--- src/rtl/fetch_4t_pkg.sv ---
// fetch_4t_pkg: shared types, thread count and reset-PC layout for the 4-thread fetch front end
package fetch_4t_pkg;
    localparam int          NUM_THREADS     = 4;
    localparam logic [31:0] RESET_PC_BASE   = 32'h0000_0000;
    localparam logic [31:0] RESET_PC_STRIDE = 32'h0000_0400;
    typedef logic [1:0] t_thread_id;
    function automatic logic [31:0] reset_pc(input t_thread_id t);
        return RESET_PC_BASE + RESET_PC_STRIDE * {30'b0, t};
    endfunction
endpackage

--- src/rtl/fetch_4t_if.sv ---
// fetch_4t_if: fetch front-end bus (control in, Q100H i_mem request, Q101H decode feed)
//   master: core side (drives enables, stall, redirect, returned instruction)
//   slave : fetch unit (drives Q100H request and Q101H instruction/tag)
interface fetch_4t_if;
    import fetch_4t_pkg::*;
    logic [3:0]  ThreadEnQnnnH;
    logic        StallQ100H;
    logic        RedirectValidQ102H;
    t_thread_id  RedirectThreadQ102H;
    logic [31:0] RedirectPcQ102H;
    logic [31:0] PcQ100H;
    logic        RdEnableQ100H;
    t_thread_id  ThreadQ100H;
    logic [31:0] InstFetchQ101H;
    logic [31:0] InstQ101H;
    logic        InstValidQ101H;
    t_thread_id  ThreadQ101H;
    logic [31:0] PcQ101H;
    modport master (
        output ThreadEnQnnnH, StallQ100H, RedirectValidQ102H, RedirectThreadQ102H, RedirectPcQ102H, InstFetchQ101H,
        input  PcQ100H, RdEnableQ100H, ThreadQ100H, InstQ101H, InstValidQ101H, ThreadQ101H, PcQ101H
    );
    modport slave (
        input  ThreadEnQnnnH, StallQ100H, RedirectValidQ102H, RedirectThreadQ102H, RedirectPcQ102H, InstFetchQ101H,
        output PcQ100H, RdEnableQ100H, ThreadQ100H, InstQ101H, InstValidQ101H, ThreadQ101H, PcQ101H
    );
endinterface

--- src/rtl/fetch_4t_pc_bank.sv ---
// fetch_4t_pc_bank: per-thread PC registers with redirect-over-increment priority
//   QClk/RstQnnnH : clock, sync active-high reset
//   i_fetch       : the selected thread is being fetched this cycle
//   i_thread      : thread in the Q100H slot (read and increment target)
//   i_redir_*     : redirect valid/thread/target (target already word-aligned)
//   o_pc          : PC of i_thread
module fetch_4t_pc_bank
    import fetch_4t_pkg::*;
(
    input  logic        QClk,
    input  logic        RstQnnnH,
    input  logic        i_fetch,
    input  t_thread_id  i_thread,
    input  logic        i_redir_valid,
    input  t_thread_id  i_redir_thread,
    input  logic [31:0] i_redir_pc,
    output logic [31:0] o_pc
);
    logic [31:0] r_pc [NUM_THREADS];

    always_ff @(posedge QClk) begin
        for (int n = 0; n < NUM_THREADS; n++) begin
            if (RstQnnnH)
                r_pc[n] <= reset_pc(t_thread_id'(n));
            else if (i_redir_valid && i_redir_thread == t_thread_id'(n))
                r_pc[n] <= i_redir_pc;
            else if (i_fetch && i_thread == t_thread_id'(n))
                r_pc[n] <= r_pc[n] + 32'd4;
        end
    end

    assign o_pc = r_pc[i_thread];
endmodule

--- src/rtl/fetch_4t.sv ---
// fetch_4t: barrel-thread instruction fetch, round-robin over 4 threads, 1-cycle Q101H tag pipe
//   QClk     : core clock
//   RstQnnnH : sync active-high reset
//   bus      : fetch_4t_if.slave (enables, stall, redirect, i_mem request/response, decode feed)
module fetch_4t
    import fetch_4t_pkg::*;
(
    input  logic        QClk,
    input  logic        RstQnnnH,
    fetch_4t_if.slave   bus
);
    t_thread_id  r_thread;
    t_thread_id  r_thread_q101;
    logic        r_valid_q101;
    logic [31:0] r_pc_q101;
    logic [31:0] w_pc;
    logic        w_kill;
    logic        w_rd_en;

    // a redirect landing on the thread currently in slot suppresses its stale fetch
    assign w_kill  = bus.RedirectValidQ102H && bus.RedirectThreadQ102H == r_thread;
    assign w_rd_en = bus.ThreadEnQnnnH[r_thread] & ~bus.StallQ100H & ~RstQnnnH & ~w_kill;

    fetch_4t_pc_bank u_pc_bank (
        .QClk           (QClk),
        .RstQnnnH       (RstQnnnH),
        .i_fetch        (w_rd_en),
        .i_thread       (r_thread),
        .i_redir_valid  (bus.RedirectValidQ102H),
        .i_redir_thread (bus.RedirectThreadQ102H),
        .i_redir_pc     (bus.RedirectPcQ102H & 32'hFFFF_FFFC),
        .o_pc           (w_pc)
    );

    // disabled threads keep their slot, so the pointer advances on every unstalled cycle
    always_ff @(posedge QClk) begin
        if (RstQnnnH) begin
            r_thread      <= '0;
            r_valid_q101  <= 1'b0;
            r_thread_q101 <= '0;
            r_pc_q101     <= '0;
        end else begin
            if (!bus.StallQ100H)
                r_thread <= r_thread + 2'd1;
            r_valid_q101 <= w_rd_en;
            if (w_rd_en) begin
                r_thread_q101 <= r_thread;
                r_pc_q101     <= w_pc;
            end
        end
    end

    assign bus.PcQ100H        = w_pc;
    assign bus.RdEnableQ100H  = w_rd_en;
    assign bus.ThreadQ100H    = r_thread;
    assign bus.InstQ101H      = r_valid_q101 ? bus.InstFetchQ101H : 32'h0;
    assign bus.InstValidQ101H = r_valid_q101;
    assign bus.ThreadQ101H    = r_thread_q101;
    assign bus.PcQ101H        = r_pc_q101;
endmodule
--- src/flat_wrapper.sv ---
// flat-port wrapper written by rule: the top's interface ports become plain ports
module fetch_4t_flat import fetch_4t_pkg::*;
  (QClk, RstQnnnH, bus_ThreadEnQnnnH, bus_StallQ100H, bus_RedirectValidQ102H, bus_RedirectThreadQ102H, bus_RedirectPcQ102H, bus_InstFetchQ101H, bus_PcQ100H, bus_RdEnableQ100H, bus_ThreadQ100H, bus_InstQ101H, bus_InstValidQ101H, bus_ThreadQ101H, bus_PcQ101H);
  fetch_4t_if bus_i ();
  input  logic QClk;
  input  logic RstQnnnH;
  input wire logic [$bits(bus_i.ThreadEnQnnnH)-1:0] bus_ThreadEnQnnnH;
  input wire logic [$bits(bus_i.StallQ100H)-1:0] bus_StallQ100H;
  input wire logic [$bits(bus_i.RedirectValidQ102H)-1:0] bus_RedirectValidQ102H;
  input wire logic [$bits(bus_i.RedirectThreadQ102H)-1:0] bus_RedirectThreadQ102H;
  input wire logic [$bits(bus_i.RedirectPcQ102H)-1:0] bus_RedirectPcQ102H;
  input wire logic [$bits(bus_i.InstFetchQ101H)-1:0] bus_InstFetchQ101H;
  output wire logic [$bits(bus_i.PcQ100H)-1:0] bus_PcQ100H;
  output wire logic [$bits(bus_i.RdEnableQ100H)-1:0] bus_RdEnableQ100H;
  output wire logic [$bits(bus_i.ThreadQ100H)-1:0] bus_ThreadQ100H;
  output wire logic [$bits(bus_i.InstQ101H)-1:0] bus_InstQ101H;
  output wire logic [$bits(bus_i.InstValidQ101H)-1:0] bus_InstValidQ101H;
  output wire logic [$bits(bus_i.ThreadQ101H)-1:0] bus_ThreadQ101H;
  output wire logic [$bits(bus_i.PcQ101H)-1:0] bus_PcQ101H;
  assign bus_i.ThreadEnQnnnH = bus_ThreadEnQnnnH;
  assign bus_i.StallQ100H = bus_StallQ100H;
  assign bus_i.RedirectValidQ102H = bus_RedirectValidQ102H;
  assign bus_i.RedirectThreadQ102H = bus_RedirectThreadQ102H;
  assign bus_i.RedirectPcQ102H = bus_RedirectPcQ102H;
  assign bus_i.InstFetchQ101H = bus_InstFetchQ101H;
  assign bus_PcQ100H = bus_i.PcQ100H;
  assign bus_RdEnableQ100H = bus_i.RdEnableQ100H;
  assign bus_ThreadQ100H = bus_i.ThreadQ100H;
  assign bus_InstQ101H = bus_i.InstQ101H;
  assign bus_InstValidQ101H = bus_i.InstValidQ101H;
  assign bus_ThreadQ101H = bus_i.ThreadQ101H;
  assign bus_PcQ101H = bus_i.PcQ101H;
  fetch_4t u_core (.QClk(QClk), .RstQnnnH(RstQnnnH), .bus(bus_i));
endmodule
--- config.mk ---
export PLATFORM = ihp-sg13g2
export DESIGN_NAME = fetch_4t_flat
export DESIGN_NICKNAME = d
export VERILOG_FILES = /design/src/rtl/fetch_4t_pkg.sv /design/src/rtl/fetch_4t_if.sv /design/src/rtl/fetch_4t_pc_bank.sv /design/src/rtl/fetch_4t.sv /design/src/flat_wrapper.sv
export SDC_FILE = /design/constraint.sdc
export NUM_CORES = 1
export LEC_CHECK = 0
export BUFFER_PORTS_ARGS = -buffer_cell sg13g2_buf_2
export CAP_MARGIN = 20
export CORE_MARGIN = 20
export CORE_UTILIZATION = 58
export CTS_CLUSTER_DIAMETER = 40
export DETAILED_ROUTE_END_ITERATION = 10
export GPL_ROUTABILITY_DRIVEN = 0
export PLACE_DENSITY = 0.84
export SYNTH_ARGS = -nofsm -noshare
export SYNTH_HDL_FRONTEND = slang
export SYNTH_SLANG_ARGS = --single-unit
--- constraint.sdc ---
create_clock -name QClk -period 1.6 [get_ports QClk]
set_clock_uncertainty 0.1 [all_clocks]
set_input_delay 0.16 -clock QClk [delete_from_list [all_inputs] [get_ports QClk]]
set_output_delay 0.16 -clock QClk [all_outputs]
set_load 0.01 [all_outputs]
==> results of run 1 <==
flip-flops by register name, summed over array words and instances (netlist names), named ones only:
name / count
u_core.u_pc_bank.r_pc: 120
u_core.bus.PcQ101H: 30
u_core.bus.ThreadQ100H: 2
u_core.bus.ThreadQ101H: 2
u_core.bus.InstValidQ101H: 1
metrics by stage:
step	utilization	TNS, ps
detailed placement	0.718	-178
CTS	0.790	0
global route	0.804	-499
finish	0.804	-9.11
global placement	0.718	-24.1
floorplan	-	0
layer usage:
layer / track usage / routed length, µm
Metal2: 0.350 / 24800
Metal5: 0 / 154
Metal4: 0.0143 / 4700
Metal3: 0.220 / 22400
cells by family (layout without fill, tap and decap cells):
family          Yosys count  count (layout)  share of synthesized area
compound gates          219             219                      0.120
xor+xnor                 28              28                     0.0225
buf+inv                 175             540                     0.0699
flops                   157             157                      0.427
mux                      44              44                     0.0786
other cells               2             161                   0.000805
simple gates            568             568                      0.281
worst paths after layout:
check,start,cells after the start,end
worst min-delay path,bus_StallQ100H,3,register
worst min register to register,u_core.bus.PcQ101H[9]$_SDFFE_PP0P_,2,u_core.bus.PcQ101H[9]$_SDFFE_PP0P_
worst max register to register,u_core.u_pc_bank.r_pc[1][15]$_DFFE_PP_,6,u_core.u_pc_bank.r_pc[1][29]$_DFFE_PP_
worst max-delay path,u_core.bus.ThreadQ100H[1]$_SDFFE_PP0N_,7,bus_RdEnableQ100H
synth_stat cells:
cell	number
xor2_1	18
nand4_1	39
nor4_1	14
nand3b_1	17
nand2_1	209
o21ai_1	81
nand2b_1	12
tiehi	1
a21oi_1	79
inv_1	55
a22oi_1	31
buf_1	97
nor2b_2	1
nor4_2	6
a21o_1	15
mux4_1	31
or2_1	12
nand3_1	81
nor3_2	4
nor2b_1	10
and2_1	55
buf_2	19
tielo	1
and4_1	10
dfrbpq_1	157
buf_8	3
and3_1	6
nor3_1	26
or4_1	2
buf_4	1
mux2_1	13
nor2_1	53
or3_1	11
a221oi_1	13
xnor2_1	10
worst min-delay path: cells and delay by family:
family | cells | cell delay (ps)
buffers and inverters | 1 | 90
and+or+nand+nor | 2 | 180
area by class of cell:
class | instances | share of cell area
tie | 161 | 0.0487
timing repair buffer | 433 | 0.173
inverter | 55 | 0.0125
sequential | 157 | 0.321
multi-input combinational | 859 | 0.382
clock inverter | 3 | 0.000680
clock buffer | 49 | 0.0626
repair_timing:
action                                  CTS  global route
pin swaps                                 1            26
endpoints found under the setup margin   25            81
setup buffers                             3            32
resized for setup                        14            42
endpoints found under the hold margin   123             0
hold buffers                             31             0
power breakdown:
part / switching [mW] / internal, mW
clock network: 1.37 / 2.97
registers: 0.129 / 5.56
logic: 0.580 / 0.507
==> impl_metrics.json, run 1 <==
{
  "max_stage_delay_ps": 210,
  "row_count": 45,
  "whs_ps": 37.2,
  "routed_via_density": 6.37,
  "clockBufferDepth": 3,
  "diodes": 0,
  "dp_cells": 1599,
  "cts_buffers": 49,
  "slew_headroom": 0.879,
  "syn_inst": 1193,
  "final_cells": 1717,
  "final_cell_mix": "207 x nand2_1, 203 x buf_2, 170 x buf_1",
  "fp.dieW_um": 216,
  "netlist.area_leader.share": 0.427,
  "antenna_found_initial": 0,
  "critical_path_required_ps": 1340,
  "drc": 0,
  "grt_max_degree": 17,
  "crit_family": "buffers and inverters",
  "yosysUniqueCellTypes": 35,
  "first_iter_violations": 937,
  "ioPinCount": 176,
  "timing.critical_path.buf_inv": 5,
  "path_class": "reg -> out",
  "cts_root_buf": "buf_8",
  "path_clk_slew_ps": 30,
  "yosys_warnings": 1,
  "seqCellArea_um2": 7710,
  "failed_checks": "max-fanout violations, negative setup slack",
  "cap_violations": 0,
  "port-buffer-count": 169,
  "syn_area_um2": 18000,
  "grt_overflow": 0,
  "place_area_um2": 21500,
  "crit_slowest_cell": "dfrbpq_2",
  "yosysSeqAreaShare": 0.427,
  "max_freq_mhz": 621,
  "grt_pass1_wl_mm": 76.9,
  "gr-usage-all-layers": 0.142,
  "drive_gt1_frac": 0.187,
  "area_growth_syn_to_layout_pct": 33.2,
  "ant_nets": 0,
  "reg2reg_slack_ps": 10,
  "die_y_um": 216,
  "drv_fanout": 1,
  "p_total_mw": 11.1,
  "ys_ff_latch": 157,
  "setup_viol": 1,
  "place_ws_ps": -56.0,
  "cp-start-kind": "register",
  "multi_input_area_um2": 9170,
  "vias": 10900,
  "crit_top_cell": "buf_8",
  "die_area_um2": 46800,
  "dpl.hpwl_mm": 38.4,
  "path_cells": "buf_8 > mux4_1 > nand3_1 > inv_2 > buf_8 > buf_16 > buf_8",
  "rsz0062_at_grt": "true",
  "min_period_over_period": 1.01,
  "start_util": 0.603,
  "dr.pass1.iters": 5,
  "fin_area_um2": 24000,
  "wl_per_cell_um": 30.3,
  "cp-end-kind": "output pin",
  "clock_sinks": 157,
  "netlist.top_cell.by_area": "dfrbpq_1",
  "core_area_um2": 29900,
  "final.min_clock_period_ps": 1610,
  "synth.avg_cell_area_um2": 15.1,
  "finalMaxSlewViolations": 0,
  "fillers": 1163,
  "cp.arrival_ps": 1350,
  "final_common_cell": "nand2_1",
  "hold_viol": 0,
  "worst_slack_ps": -9.11,
  "fin_nets": 1790,
  "insertion_delay_ps": 370,
  "tightest_slew_ps": 303,
  "cts_tree": "built",
  "leakagePower_nw": 550,
  "hold_path_class": "in -> reg",
  "synth_area_leaders": "dfrbpq_1 43%, nand2_1 8.4%, mux4_1 6.6%, nand3_1 4.1%, o21ai_1 4.1%",
  "crit_path_max_fanout": 7,
  "grt_pass1_vias": 10300,
  "status": "finished with violations",
  "ir_drop_v": 0.00863,
  "p_per_area_nw_per_um2": 463,
  "taps": 0,
  "routed_wl_mm": 52.0,
  "htreeDepth": 5
}
(Power assumes the default switching activity.)
==> inputs of run 2 (changes only) <==
--- a/config.mk
+++ b/config.mk
@@ -13,4 +13,5 @@
 export DETAILED_ROUTE_END_ITERATION = 10
 export GPL_ROUTABILITY_DRIVEN = 0
+export GPL_TIMING_DRIVEN = 0
 export PLACE_DENSITY = 0.84
 export SYNTH_ARGS = -nofsm -noshare
==> constraint.sdc (replaced) <==
create_clock -name QClk -period 1.6 [get_ports QClk]
set_clock_uncertainty 0.1 [all_clocks]
set_input_delay 0 -clock QClk [delete_from_list [all_inputs] [get_ports QClk]]
set_output_delay 0 -clock QClk [all_outputs]
set_load 0.01 [all_outputs]
==> run 2 against run 1 <==
Compared with the run above:
- the flow still finishes with violations (max-fanout violations, negative setup slack)
- critical path type is now reg -> reg
- clock power rose by 1%
- clock-buffer cell count did not move
- largest power group unchanged
- cell area rose by 4.5%
==> impl_metrics.json, run 2 (synthesis gave the netlist of run 1 again) <==
{
  "antenna_found_initial": 0,
  "crit_top_cell": "buf_8",
  "wl_metal2_mm": 26.8,
  "crit_family": "buffers and inverters",
  "critical_path_required_ps": 1740,
  "dpl.hpwl_mm": 43.2,
  "clock_sinks": 157,
  "cts_root_buf": "buf_8",
  "hold_path_class": "in -> reg",
  "min_period_over_period": 1.12,
  "whs_ps": 73.8,
  "max_freq_mhz": 560,
  "multi_input_area_um2": 9340,
  "layout.core_utilization": 0.839,
  "grt_pass1_vias": 10900,
  "dp_cells": 1575,
  "tightest_slew_ps": 428,
  "ioPinCount": 176,
  "area_growth_syn_to_layout_pct": 39.1,
  "insertion_delay_ps": 380,
  "final_common_cell": "buf_2",
  "setup_viol": 105,
  "failed_checks": "max-fanout violations, negative setup slack",
  "die_area_um2": 46800,
  "fp.dieW_um": 216,
  "cts_tree": "built",
  "timing.critical_path.buf_inv": 6,
  "final_cell_mix": "215 x buf_2, 203 x nand2_1, 179 x buf_1",
  "leakagePower_nw": 523,
  "rsz0062_at_grt": "true",
  "wl_metal3_mm": 26.2,
  "routed_wl_mm": 65.2,
  "diodes": 0,
  "cp-end-kind": "register",
  "cts_buffers": 49,
  "gr-usage-all-layers": 0.166,
  "grt_max_degree": 17,
  "hold_viol": 0,
  "place_ws_ps": -861,
  "crit_slowest_cell": "dfrbpq_2",
  "drv_fanout": 1,
  "core_area_um2": 29900,
  "drc": 0,
  "ant_nets": 0,
  "final.min_clock_period_ps": 1790,
  "die_y_um": 216,
  "p_per_area_nw_per_um2": 452,
  "path_class": "reg -> reg",
  "drive_gt1_frac": 0.226,
  "cap_violations": 0,
  "setup_tns_ps": -6040,
  "fin_nets": 1844,
  "routed_via_density": 7.00,
  "max_stage_delay_ps": 260,
  "fillers": 991,
  "cp.arrival_ps": 1930,
  "finalMaxSlewViolations": 0,
  "start_util": 0.603,
  "htreeDepth": 5,
  "vias": 12400,
  "first_iter_violations": 1589,
  "cp-start-kind": "register",
  "path_cells": "xnor2_1 > a21o_1 > buf_8 > buf_16 > nor2_2 > buf_2 > buf_8 > buf_1 > buf_8 > nand4_1 > a22oi_1",
  "path_clk_slew_ps": 30,
  "wl_per_cell_um": 36.8,
  "metal4_length_mm": 11.0,
  "grt_pass1_wl_mm": 86.8,
  "final_cells": 1771,
  "port-buffer-count": 167,
  "largest_reg_flops": 120,
  "top_register": "u_core.u_pc_bank.r_pc",
  "row_count": 45,
  "ir_drop_v": 0.00882,
  "worst_slack_ps": -187,
  "grt_overflow": 0,
  "status": "finished with violations",
  "crit_path_max_fanout": 7,
  "taps": 0,
  "dr.pass1.iters": 5,
  "seqCellArea_um2": 7730,
  "slew_headroom": 0.829,
  "clockBufferDepth": 3
}
==> run 2: cell count changes in the layout (fill, tap and decap cells not counted), sizes merged <==
cell / delta
buf: +46
dlygate4sd2: +1
dlygate4sd3: +7
==> run 2: metrics by stage <==
stage / instance area [µm²] / power, mW
global route: 25100 / 11.6
global placement: 20700 / 6.64
finish: 25100 / 11.3
CTS: 24200 / 11.1
floorplan: 19200 / 6.28
detailed placement: 21100 / 6.71
==> run 2: timing repair <==
| action | in CTS | in global routing |
|---|---|---|
| pin swaps | 40 | 73 |
| hold buffers | 38 | 1 |
| setup buffers | 60 | 70 |
| gates cloned | 0 | 0 |
| setup endpoints to repair | 170 | 145 |
| endpoints found under the hold margin | 124 | 1 |
| gates resized for setup | 104 | 106 |
==> run 2: layer usage <==
metal / GRT usage / vias to the layer above / part of all wire
Metal5: 0.00294 / - / 0.019
Metal4: 0.0365 / 155 / 0.17
Metal3: 0.254 / 1359 / 0.40
Metal2: 0.390 / 5577 / 0.41
Metal1: - / 5299 / -
==> run 2: path summary, 6_finish.rpt <==
path	slack (ps)	endpoint	start	cells after the start
setup / recovery	-190	u_core.u_pc_bank.r_pc[1][21]$_DFFE_PP_	u_core.bus.ThreadQ100H[1]$_SDFFE_PP0N_	11
hold / removal	70	u_core.bus.ThreadQ101H[1]$_SDFFE_PP0P_	RstQnnnH	7
setup reg to reg	-190	u_core.u_pc_bank.r_pc[1][21]$_DFFE_PP_	u_core.bus.ThreadQ100H[1]$_SDFFE_PP0N_	11
hold reg to reg	200	u_core.bus.PcQ101H[21]$_SDFFE_PP0P_	u_core.bus.PcQ101H[21]$_SDFFE_PP0P_	2
==> run 2: power by group <==
part	internal, mW	switching (mW)
Clock	2.97	1.43
Sequential	5.56	0.145
Combinational	0.560	0.676
==> run 2: area by class of cell <==
type                       instances  share of cell area
tie                              161              0.0466
sequential                       157               0.308
multi-input combinational        859               0.372
inverter                          55              0.0122
clock inverter                     3            0.000651
buffer                            96              0.0374
timing repair buffer             391               0.163
clock buffer                      49              0.0600
==> run 2: worst register-to-register path, stage delays in order, from the launching register on <==
cell and delay (ps):
dfrbpq_2 260, xnor2_1 190, a21o_1 190, buf_8 110, buf_16 80, nor2_2 140
buf_2 140, buf_8 80, buf_1 100, buf_8 90, nand4_1 80, a22oi_1 100
==> inputs of run 3 (changes only) <==
Settings changed: CORE_ASPECT_RATIO set to 0.75.
==> run 3 against run 2 <==
Compared with the run above:
- the run still ends with max-fanout violations, negative setup slack unresolved
- sequential share of layout area barely moved
- critical path depth fell by 3
- sequential cell count did not move
- non-clock buffer count rose by 12
- largest power group unchanged
==> impl_metrics.json, run 3 (synthesis gave the netlist of run 1 again) <==
{
  "status": "finished with violations",
  "failed_checks": "max-fanout violations, negative setup slack",
  "critical_path_required_ps": 1760,
  "p_seq_frac": 0.504,
  "gr-usage-all-layers": 0.167,
  "max_freq_mhz": 584,
  "insertion_delay_ps": 380,
  "worstHoldStart": "bus_RedirectThreadQ102H[0]",
  "dp_cells": 1576,
  "taps": 0,
  "finalMaxSlewViolations": 0,
  "largest_reg_flops": 120,
  "first_iter_violations": 1430,
  "hold_viol": 0,
  "slew_headroom": 0.764,
  "ant_nets": 0,
  "drv_fanout": 1,
  "cts_buffers": 49,
  "holdPathStages": 5,
  "top_register": "u_core.u_pc_bank.r_pc",
  "path_clk_slew_ps": 30,
  "grt_pass1_wl_mm": 86.3,
  "r2r_end": "u_core.u_pc_bank.r_pc[2][16]$_SDFFCE_PN0P_",
  "ir_drop_v": 0.0153,
  "die_area_um2": 46900,
  "row_count": 39,
  "core_area_um2": 29900,
  "fp.dieW_um": 244,
  "start_util": 0.602,
  "holdPathEnd": "u_core.u_pc_bank.r_pc[2][12]$_SDFFCE_PN0P_",
  "grt_overflow": 0,
  "tightest_slew_ps": 591,
  "pwr-share-comb": 0.106,
  "dr.pass1.iters": 5,
  "antenna_found_initial": 0,
  "grt_pass1_vias": 10800,
  "die_y_um": 193,
  "cts_root_buf": "buf_8",
  "p_sw_mw": 2.24,
  "r2r_cells": 8,
  "rsz0062_at_grt": "true",
  "layout.core_utilization": 0.837,
  "clock_sinks": 157,
  "routed_via_density": 6.84,
  "final_cell_mix": "219 x buf_2, 201 x nand2_1, 190 x buf_1",
  "ioPinCount": 176,
  "routed_wl_mm": 64.0,
  "p_clk_frac": 0.390,
  "internal-power_mw": 9.07,
  "hold_path_class": "in -> reg",
  "htreeDepth": 5,
  "fin_nets": 1856,
  "area_growth_syn_to_layout_pct": 39.0,
  "wl_per_cell_um": 35.9,
  "power.switching_fraction": 0.198,
  "port-buffer-count": 167,
  "final.min_clock_period_ps": 1710,
  "clockBufferDepth": 3,
  "vias": 12200,
  "drc": 0,
  "cts_tree": "built",
  "fin_area_um2": 25100,
  "path_class": "reg -> reg",
  "setup_viol": 42,
  "diodes": 0,
  "final_cells": 1783,
  "cp.arrival_ps": 1870,
  "grt_max_degree": 17,
  "final_common_cell": "buf_2",
  "drive_gt1_frac": 0.220,
  "p_per_area_nw_per_um2": 451,
  "cp-start-kind": "register",
  "worst_slack_ps": -111,
  "reg2reg_slack_ps": -110,
  "leakagePower_nw": 522,
  "place_area_um2": 21100,
  "cap_violations": 0,
  "cp-end-kind": "register",
  "reg2reg_from": "u_core.u_pc_bank.r_pc[2][7]$_SDFFCE_PN0P_",
  "crit_path_max_fanout": 6,
  "dpl.hpwl_mm": 44.5,
  "min_period_over_period": 1.07
}
-- run 3: worst max-delay path, cell delays in order, from the launching register on --
cell      delay (ps)
dfrbpq_1         270
nand3_1          210
buf_1            140
buf_1            130
nor4_2           220
nand2_1          160
a21oi_1          120
a21oi_1          100
a21o_1           130
-- run 3: repair_timing --
item | in CTS | in global routing
endpoints found under the hold margin | 125 | 0
resized for setup | 97 | 84
endpoints found under the setup margin | 172 | 132
pin swaps | 41 | 73
setup buffers | 66 | 76
hold buffers | 40 | 0
-- run 3: worst max-delay path by stage --
stage | start | end | slack, ps | depth (start not counted)
finish | u_core.u_pc_bank.r_pc[2][7]$_SDFFCE_PN0P_ | u_core.u_pc_bank.r_pc[2][16]$_SDFFCE_PN0P_ | -110 | 8
global route | u_core.u_pc_bank.r_pc[1][4]$_DFFE_PP_ | u_core.u_pc_bank.r_pc[1][30]$_DFFE_PP_ | -160 | 9
CTS | u_core.bus.ThreadQ100H[1]$_SDFFE_PP0N_ | u_core.u_pc_bank.r_pc[1][2]$_DFFE_PP_ | -30 | 12
detailed placement | u_core.bus.ThreadQ100H[0]$_SDFFE_PP0N_ | u_core.u_pc_bank.r_pc[1][29]$_DFFE_PP_ | -740 | 11
global placement | u_core.bus.ThreadQ100H[0]$_SDFFE_PP0N_ | u_core.u_pc_bank.r_pc[1][29]$_DFFE_PP_ | -390 | 9
floorplan | u_core.bus.ThreadQ100H[1]$_SDFFE_PP0N_ | u_core.u_pc_bank.r_pc[1][13]$_DFFE_PP_ | 100 | 8
-- run 3: final cells by class --
| type | count | area, µm² |
|---|---|---|
| buffer | 98 | 933 |
| clock buffer | 49 | 1500 |
| clock inverter | 3 | 16.3 |
| fill | 1037 | 4870 |
| inverter | 55 | 305 |
| multi-input combinational | 859 | 9340 |
| sequential | 157 | 7710 |
| tie | 161 | 1170 |
| timing repair buffer | 401 | 4090 |
-- run 3: power groups by stage --
stage          Sequential, mW  Combinational [mW]  Clock [mW]
5_1_grt                  5.72                1.26        4.55
2_1_floorplan            5.67               0.610           0
6_report                 5.71                1.20        4.41
4_1_cts                  5.67                1.12        4.35
3_5_place_dp             5.71                1.01           0
3_3_place_gp             5.70               0.940           0
-- run 3: metal layers --
metal / vias to the layer above / routed length (µm) / GRT usage
Metal3: 1206 / 27200 / 0.274
Metal2: 5520 / 26900 / 0.379
Metal4: 148 / 8340 / 0.0250
Metal5: - / 1500 / 0.00454
Metal1: 5318 / - / -
-- run 3: stage by stage --
step           TNS, ps  hold slack (ps)  worst slack (ps)  total power, mW
6_report         -1850             55.4              -111             11.3
5_1_grt          -5390             54.4              -157             11.5
4_1_cts          -58.9             2.07             -27.1             11.1
3_5_place_dp    -50080             94.2              -740             6.71
3_3_place_gp    -20710             84.4              -393             6.64
2_1_floorplan        0            -29.3               101             6.28
